==> config.mk <==
export PLATFORM = asap7
export DESIGN_NAME = barrel_rot_pipe_flat
export DESIGN_NICKNAME = d
export VERILOG_FILES = /design/src/rtl/barrel_rot_pkg.sv /design/src/rtl/barrel_rot_pipe_if.sv /design/src/rtl/barrel_rot_stage.sv /design/src/rtl/barrel_rot_pipe.sv /design/src/flat_wrapper.sv
export SDC_FILE = /design/constraint.sdc
export NUM_CORES = 1
export LEC_CHECK = 0
export ABC_AREA = 1
export BUFFER_PORTS_ARGS = -buffer_cell BUFx2_ASAP7_75t_R
export CORE_MARGIN = 2
export CORE_UTILIZATION = 40
export CORNER = BC
export DETAILED_ROUTE_END_ITERATION = 7
export GPL_TIMING_DRIVEN = 0
export PLACE_DENSITY_LB_ADDON = 0.08
export SLEW_MARGIN = 15
export SYNTH_ARGS = -nofsm -noshare
export SYNTH_HDL_FRONTEND = slang
export SYNTH_HIERARCHICAL = 1
export SYNTH_MINIMUM_KEEP_SIZE = 0
export SYNTH_SLANG_ARGS = --single-unit
==> constraint.sdc <==
# times in ps, capacitances in fF
create_clock -name clk -period 630 [get_ports clk]
set_input_delay 126 -clock clk [delete_from_list [all_inputs] [get_ports clk]]
set_output_delay 126 -clock clk [all_outputs]
set_load 10 [all_outputs]
==> src/rtl/barrel_rot_pkg.sv <==
// Shared definitions for the pipelined barrel rotator/shifter: mode encodings
// and the per-stage control payload carried alongside the data word.
package barrel_rot_pkg;

  localparam logic [1:0] ROT_ROR = 2'b00;
  localparam logic [1:0] ROT_ROL = 2'b01;
  localparam logic [1:0] ROT_LSR = 2'b10;
  localparam logic [1:0] ROT_ASR = 2'b11;

  // fill is the operand MSB captured at input, so ASR sign-fills correctly in every layer
  typedef struct packed {
    logic [1:0] mode;
    logic       fill;
  } rot_ctrl_t;

  localparam rot_ctrl_t ROT_CTRL_CLR = '{mode: 2'b00, fill: 1'b0};

endpackage

==> src/rtl/barrel_rot_pipe_if.sv <==
// Streaming bus of barrel_rot_pipe: input word channel and result channel.
// Optional macro BARREL_ROT_CARRY_EN adds the out_carry result bit.
interface barrel_rot_pipe_if #(
  parameter int DATA_W = 8
);
  localparam int SH_W = $clog2(DATA_W);

  logic              in_valid;
  logic              in_ready;
  logic [DATA_W-1:0] in_data;
  logic [SH_W-1:0]   in_amt;
  logic [1:0]        in_mode;
  logic              out_valid;
  logic              out_ready;
  logic [DATA_W-1:0] out_data;
  logic              out_zero;
`ifdef BARREL_ROT_CARRY_EN
  logic              out_carry;

  modport master (
    output in_valid, in_data, in_amt, in_mode, out_ready,
    input  in_ready, out_valid, out_data, out_zero, out_carry
  );

  modport slave (
    input  in_valid, in_data, in_amt, in_mode, out_ready,
    output in_ready, out_valid, out_data, out_zero, out_carry
  );
`else
  modport master (
    output in_valid, in_data, in_amt, in_mode, out_ready,
    input  in_ready, out_valid, out_data, out_zero
  );

  modport slave (
    input  in_valid, in_data, in_amt, in_mode, out_ready,
    output in_ready, out_valid, out_data, out_zero
  );
`endif

endinterface

==> src/rtl/barrel_rot_stage.sv <==
// One registered 2:1 mux layer of the barrel pipeline: shifts by 2^STAGE when
// amount bit STAGE is set, with its own valid bit and load/advance logic.
module barrel_rot_stage
  import barrel_rot_pkg::*;
#(
  parameter int DATA_W = 8,
  parameter int SH_W   = $clog2(DATA_W),
  parameter int STAGE  = 0
) (
  input  logic              clk,
  input  logic              rst_n,
  input  logic              en,
  input  logic              valid_in,
  input  logic [DATA_W-1:0] data_in,
  input  logic [SH_W-1:0]   amt_in,
  input  rot_ctrl_t         ctrl_in,
`ifdef BARREL_ROT_CARRY_EN
  input  logic              carry_in,
  output logic              carry,
`endif
  input  logic              down_ready,
  output logic              ready,
  output logic              valid,
  output logic [DATA_W-1:0] data,
  output logic [SH_W-1:0]   amt,
  output rot_ctrl_t         ctrl,
  output logic              zero
);

  localparam int SHIFT = 1 << STAGE;
  localparam logic [DATA_W-1:0] FILL_MASK = ~({DATA_W{1'b1}} >> SHIFT);

  logic              valid_r;
  logic [DATA_W-1:0] data_r;
  logic [SH_W-1:0]   amt_r;
  rot_ctrl_t         ctrl_r;
  logic              zero_r;
  logic [DATA_W-1:0] layer_s;
  logic [DATA_W-1:0] next_s;
  logic [SH_W-1:0]   amt_s;

  // An empty stage loads even when downstream is stalled, so bubbles collapse
  assign ready = en & (~valid_r | down_ready);

  // Mux layer: full 2^STAGE shift per mode, selected by this stage's amount bit
  always_comb begin
    layer_s = data_in;
    case (ctrl_in.mode)
      ROT_ROR: layer_s = (data_in >> SHIFT) | (data_in << (DATA_W - SHIFT));
      ROT_ROL: layer_s = (data_in << SHIFT) | (data_in >> (DATA_W - SHIFT));
      ROT_LSR: layer_s = data_in >> SHIFT;
      ROT_ASR: layer_s = (data_in >> SHIFT) | (ctrl_in.fill ? FILL_MASK : {DATA_W{1'b0}});
      default: layer_s = data_in;
    endcase
    if (amt_in[STAGE]) begin
      next_s = layer_s;
    end else begin
      next_s = data_in;
    end
    amt_s        = amt_in;
    amt_s[STAGE] = 1'b0;
  end

`ifdef BARREL_ROT_CARRY_EN
  logic carry_r;
  logic carry_s;

  // Shifts report the last bit dropped; rotations report the bit that wrapped last
  always_comb begin
    carry_s = carry_in;
    if (amt_in[STAGE]) begin
      case (ctrl_in.mode)
        ROT_ROR: carry_s = layer_s[DATA_W-1];
        ROT_ROL: carry_s = layer_s[0];
        default: carry_s = data_in[SHIFT-1];
      endcase
    end else begin
      carry_s = carry_in;
    end
  end

  // Carry register moves in lockstep with the data register
  always_ff @(posedge clk) begin
    if (!rst_n) begin
      carry_r <= 1'b0;
    end else if (ready) begin
      carry_r <= carry_s;
    end
  end

  assign carry = carry_r;
`endif

  // Stage payload register; holds whenever the stage does not load
  always_ff @(posedge clk) begin
    if (!rst_n) begin
      valid_r <= 1'b0;
      data_r  <= {DATA_W{1'b0}};
      amt_r   <= {SH_W{1'b0}};
      ctrl_r  <= ROT_CTRL_CLR;
      zero_r  <= 1'b0;
    end else if (ready) begin
      valid_r <= valid_in;
      data_r  <= next_s;
      amt_r   <= amt_s;
      ctrl_r  <= ctrl_in;
      zero_r  <= (next_s == {DATA_W{1'b0}});
    end
  end

  assign valid = valid_r;
  assign data  = data_r;
  assign amt   = amt_r;
  assign ctrl  = ctrl_r;
  assign zero  = zero_r;

endmodule

==> src/rtl/barrel_rot_pipe.sv <==
// Pipelined DATA_W-bit rotate/shift unit (ROR/ROL/LSR/ASR), one stage per amount bit,
// valid/ready flow control. Optional macro BARREL_ROT_CARRY_EN adds out_carry.
module barrel_rot_pipe
  import barrel_rot_pkg::*;
#(
  parameter int DATA_W = 8
) (
  input logic                clk,
  input logic                rst_n,
  input logic                en,
  barrel_rot_pipe_if.slave   bus
);

  localparam int SH_W = $clog2(DATA_W);

  logic              valid_c [SH_W+1];
  logic              ready_c [SH_W+1];
  logic [DATA_W-1:0] data_c  [SH_W+1];
  logic [SH_W-1:0]   amt_c   [SH_W+1];
  rot_ctrl_t         ctrl_c  [SH_W+1];
  logic              zero_c  [SH_W];
`ifdef BARREL_ROT_CARRY_EN
  logic              carry_c [SH_W+1];

  assign carry_c[0]    = 1'b0;
  assign bus.out_carry = carry_c[SH_W];
`endif

  assign valid_c[0]  = bus.in_valid;
  assign data_c[0]   = bus.in_data;
  assign amt_c[0]    = bus.in_amt;
  assign ctrl_c[0]   = '{mode: bus.in_mode, fill: bus.in_data[DATA_W-1]};
  assign ready_c[SH_W] = bus.out_ready;
  assign bus.in_ready  = ready_c[0];

  // The last stage's registers are the output registers
  assign bus.out_valid = valid_c[SH_W];
  assign bus.out_data  = data_c[SH_W];
  assign bus.out_zero  = zero_c[SH_W-1];

  for (genvar k = 0; k < SH_W; k++) begin : g_stage
    barrel_rot_stage #(
      .DATA_W (DATA_W),
      .SH_W   (SH_W),
      .STAGE  (k)
    ) u_stage (
      .clk        (clk),
      .rst_n      (rst_n),
      .en         (en),
      .valid_in   (valid_c[k]),
      .data_in    (data_c[k]),
      .amt_in     (amt_c[k]),
      .ctrl_in    (ctrl_c[k]),
`ifdef BARREL_ROT_CARRY_EN
      .carry_in   (carry_c[k]),
      .carry      (carry_c[k+1]),
`endif
      .down_ready (ready_c[k+1]),
      .ready      (ready_c[k]),
      .valid      (valid_c[k+1]),
      .data       (data_c[k+1]),
      .amt        (amt_c[k+1]),
      .ctrl       (ctrl_c[k+1]),
      .zero       (zero_c[k])
    );
  end

endmodule

==> src/flat_wrapper.sv <==
// flat-port wrapper written by rule: the top's interface ports become plain ports
module barrel_rot_pipe_flat import barrel_rot_pkg::*;
#(
  parameter int DATA_W = 8
)
  (clk, rst_n, en, bus_in_valid, bus_in_data, bus_in_amt, bus_in_mode, bus_out_ready, bus_in_ready, bus_out_valid, bus_out_data, bus_out_zero);
  barrel_rot_pipe_if #(.DATA_W(DATA_W)) bus_i ();
  input logic clk;
  input logic rst_n;
  input logic en;
  input wire logic [$bits(bus_i.in_valid)-1:0] bus_in_valid;
  input wire logic [$bits(bus_i.in_data)-1:0] bus_in_data;
  input wire logic [$bits(bus_i.in_amt)-1:0] bus_in_amt;
  input wire logic [$bits(bus_i.in_mode)-1:0] bus_in_mode;
  input wire logic [$bits(bus_i.out_ready)-1:0] bus_out_ready;
  output wire logic [$bits(bus_i.in_ready)-1:0] bus_in_ready;
  output wire logic [$bits(bus_i.out_valid)-1:0] bus_out_valid;
  output wire logic [$bits(bus_i.out_data)-1:0] bus_out_data;
  output wire logic [$bits(bus_i.out_zero)-1:0] bus_out_zero;
  assign bus_i.in_valid = bus_in_valid;
  assign bus_i.in_data = bus_in_data;
  assign bus_i.in_amt = bus_in_amt;
  assign bus_i.in_mode = bus_in_mode;
  assign bus_i.out_ready = bus_out_ready;
  assign bus_in_ready = bus_i.in_ready;
  assign bus_out_valid = bus_i.out_valid;
  assign bus_out_data = bus_i.out_data;
  assign bus_out_zero = bus_i.out_zero;
  barrel_rot_pipe #(.DATA_W(DATA_W)) u_core (.clk(clk), .rst_n(rst_n), .en(en), .bus(bus_i));
endmodule
==> impl_metrics.csv <==
group,metric,value,unit
finish,layout-drive-gt1-share,28.1,%
worst_setup_path,crit_slowest_cell,"BUFx2",
worst_setup_path,worstPathArrival,339,ps
power_and_ir_drop,swShare,32.4,%
timing,finalCriticalPeriod,465,ps
synthesis,synth_area,35.4,sq um
power_and_ir_drop,finalPower,0.000267,W
clock_network,cts_num_sinks,37,
worst_setup_path,critPathMaxFanout,10,
timing,skew,3.69,ps
timing,rsz0062_at_grt,"no",
floorplanning,die_height,13.4,um
clock_network,clkLatencyLatePin,40,ps
finish,area_delta_synth_final,14.5,%
clock_network,cts_buffer_depth,2,
floorplanning,coreArea,85.8,sq um
synthesis,synthCells,310,
finish,nFillCells,510,
finish,multiInputGateArea,19.3,sq um
clock_network,cts_htree_levels,2,
timing,relSlewSlack,84.0,%
synthesis,ys_warn_count,36,
placed_design,port_buffers,27,
placed_design,placement.cell_area,39.2,sq um
worst_setup_path,crit_required,504,ps
worst_setup_path,worst-path-buf-inv,8,
floorplanning,ios,29,
timing,finalSetupViolCount,0,
grt,grt_start_max_net_pins,17,
finish,design_area,40.6,sq um
drt,ant_nets,0,
power_and_ir_drop,power_switching,0.0000865,W
timing,fmax,2150,MHz
drt,viasPerCell,5.45,
clock_network,cts_setup_buffers,0,
drt,drt-initial-drc-count,8,
timing,tns,0,ps
timing,finalHoldViolations,0,
worst_setup_path,end_kind,"output pin",
drt,wl_m2,215,um
floorplanning,die_area,180,sq um
power_and_ir_drop,power.density,6590,mW/mm^2
clock_network,cts_root_buffer,"BUFx2",
worst_setup_path,path_delay_family,"buffers and inverters",
timing,worst_slew_pin_slew,51.2,ps
clock_network,clk_pin_slew,28,ps
power_and_ir_drop,p_leak,22.8,nW
outcome,status,"finished, final reports clean",
drt,routed_wl,569,um
timing,finalCritPeriodShare,73.8,%
worst_setup_path,worstSetupPathType,"input pin to output pin",
placed_design,place_congestion,0.531,
power_and_ir_drop,p_seq_share,37.8,%
placed_design,hpwl,497,um
drt,remaining_drc_errors,0,
finish,antennaDiodeCount,0,
grt,gr-usage-all-layers,4.23,%
clock_network,ctsResizeCount,0,
worst_setup_path,slowest_delay,29,ps
drt,wl_per_cell,1.39,um
floorplanning,rows,34,
flow_run,max_cap_violations,0,
power_and_ir_drop,p_int,0.000181,W
drt,route.vias.total,2236,
grt,grt_pass1_vias,2265,
worst_hold_path,hp-class,"flip-flop to flip-flop",
worst_setup_path,cp_cell_sequence,"BUFx2 > OAI21x1 > INVx4 > BUFx4f > INVx1 > AOI21x1 > BUFx6f > INVx1 > AOI21x1 > BUFx4f > BUFx2",
grt,grt_pass1_wl,1.01,mm
power_and_ir_drop,p_comb_share,29.7,%
floorplanning,die_w,13.4,um
drt,dr.max_layer_used,"M5",
finish,seqCellArea,10.8,sq um
finish,fin_nets,359,
clock_network,holdBufCountCts,0,
floorplanning,start_util,41.3,%
power_and_ir_drop,ir_drop,0.00192,V
grt,grt_overflow,0,
drt,m4_length,34,um
timing,maxSlewViolCount,0,
drt,drt_first_pass_iters,2,
worst_setup_path,cp-start-kind,"input pin",
synthesis,post_synth.cell_area_avg,0.114,sq um
drt,m3_wirelength,302,um
clock_network,numCtsBuffers,5,
clock_network,cts_tree,"done",
power_and_ir_drop,clkPwrFrac,32.5,%
==> power by group through the flow <==
stage | clock [W] | sequential (W) | combinational (W)
after floorplan | 0 | 0.000104 | 0.0000692
after global placement | 0 | 0.000104 | 0.0000802
after detailed placement | 0 | 0.000104 | 0.0000804
after CTS | 0.0000879 | 0.000101 | 0.0000805
after global routing | 0.0000905 | 0.000102 | 0.0000838
final | 0.0000868 | 0.000101 | 0.0000795
==> path summary, 6_finish.rpt <==
path / start / to / slack (ps) / cells after the start
setup / recovery: en / bus_in_ready / 165 / 11
hold / removal: u_core/g_stage[2].u_stage/data[2] / u_core/g_stage[2].u_stage/data[2] / 37 / 1
setup reg to reg: u_core/g_stage[2].u_stage/valid / u_core/g_stage[0].u_stage/data[3] / 376 / 12
hold reg to reg: u_core/g_stage[2].u_stage/data[2] / u_core/g_stage[2].u_stage/data[2] / 37 / 1
==> layout by cell type, fill, tap and decap left out <==
cell      instances
BUFx3             1
AOI21x1          51
DFFHQNx1         37
OR2x4             1
BUFx2            33
OA21x2           25
NOR2x1           14
NAND2x1          38
INVx1            65
NAND3x1           2
INVx3             5
BUFx6f            5
AOI211x1          2
BUFx24            2
NAND2x2           8
BUFx12f           1
BUFx4f            3
AO21x1           21
NOR2x2            3
INVx5             2
INVx4             2
OA211x2           1
OAI21x1          16
INVx2             4
==> per-stage QoR <==
stage | setup slack (ps) | utilization (%) | hold slack [ps] | std cells
after detailed placement | 164 | 45.8 | 36.1 | 402
after global placement | 163 | 45.8 | 36.0 | 402
final | 165 | 47.3 | 36.8 | 410
after global routing | 156 | 47.3 | 38.7 | 410
after CTS | 163 | 47.3 | 37.1 | 410
after floorplan | 227 | - | 35.1 | 307
==> cell type report <==
cell class | count | area share (%)
Sequential cell | 37 | 26.6
Multi-Input combinational cell | 182 | 47.5
Clock buffer | 8 | 3.24
Buffer | 10 | 3.52
Tap cell | 68 | 4.89
Timing Repair Buffer | 27 | 4.85
Inverter | 78 | 9.42
==> per-layer routing <==
metal | global-route usage (%) | up-vias
M1 | - | 1021
M2 | 8.03 | 1152
M3 | 9.20 | 48
M4 | 1.74 | 15
M5 | 1.45 | 0
M6 | 0 | 0
M7 | 0 | -
==> state kept, by name (all words and copies together), names as in the netlist <==
name / cells
u_core/g_stage.u_stage/zero: 1
u_core/g_stage.u_stage/amt: 3
u_core/g_stage.u_stage/ctrl: 6
u_core/g_stage.u_stage/valid: 3
u_core/g_stage.u_stage/data: 24
No activity file was read; power rests on OpenSTA's default activity.
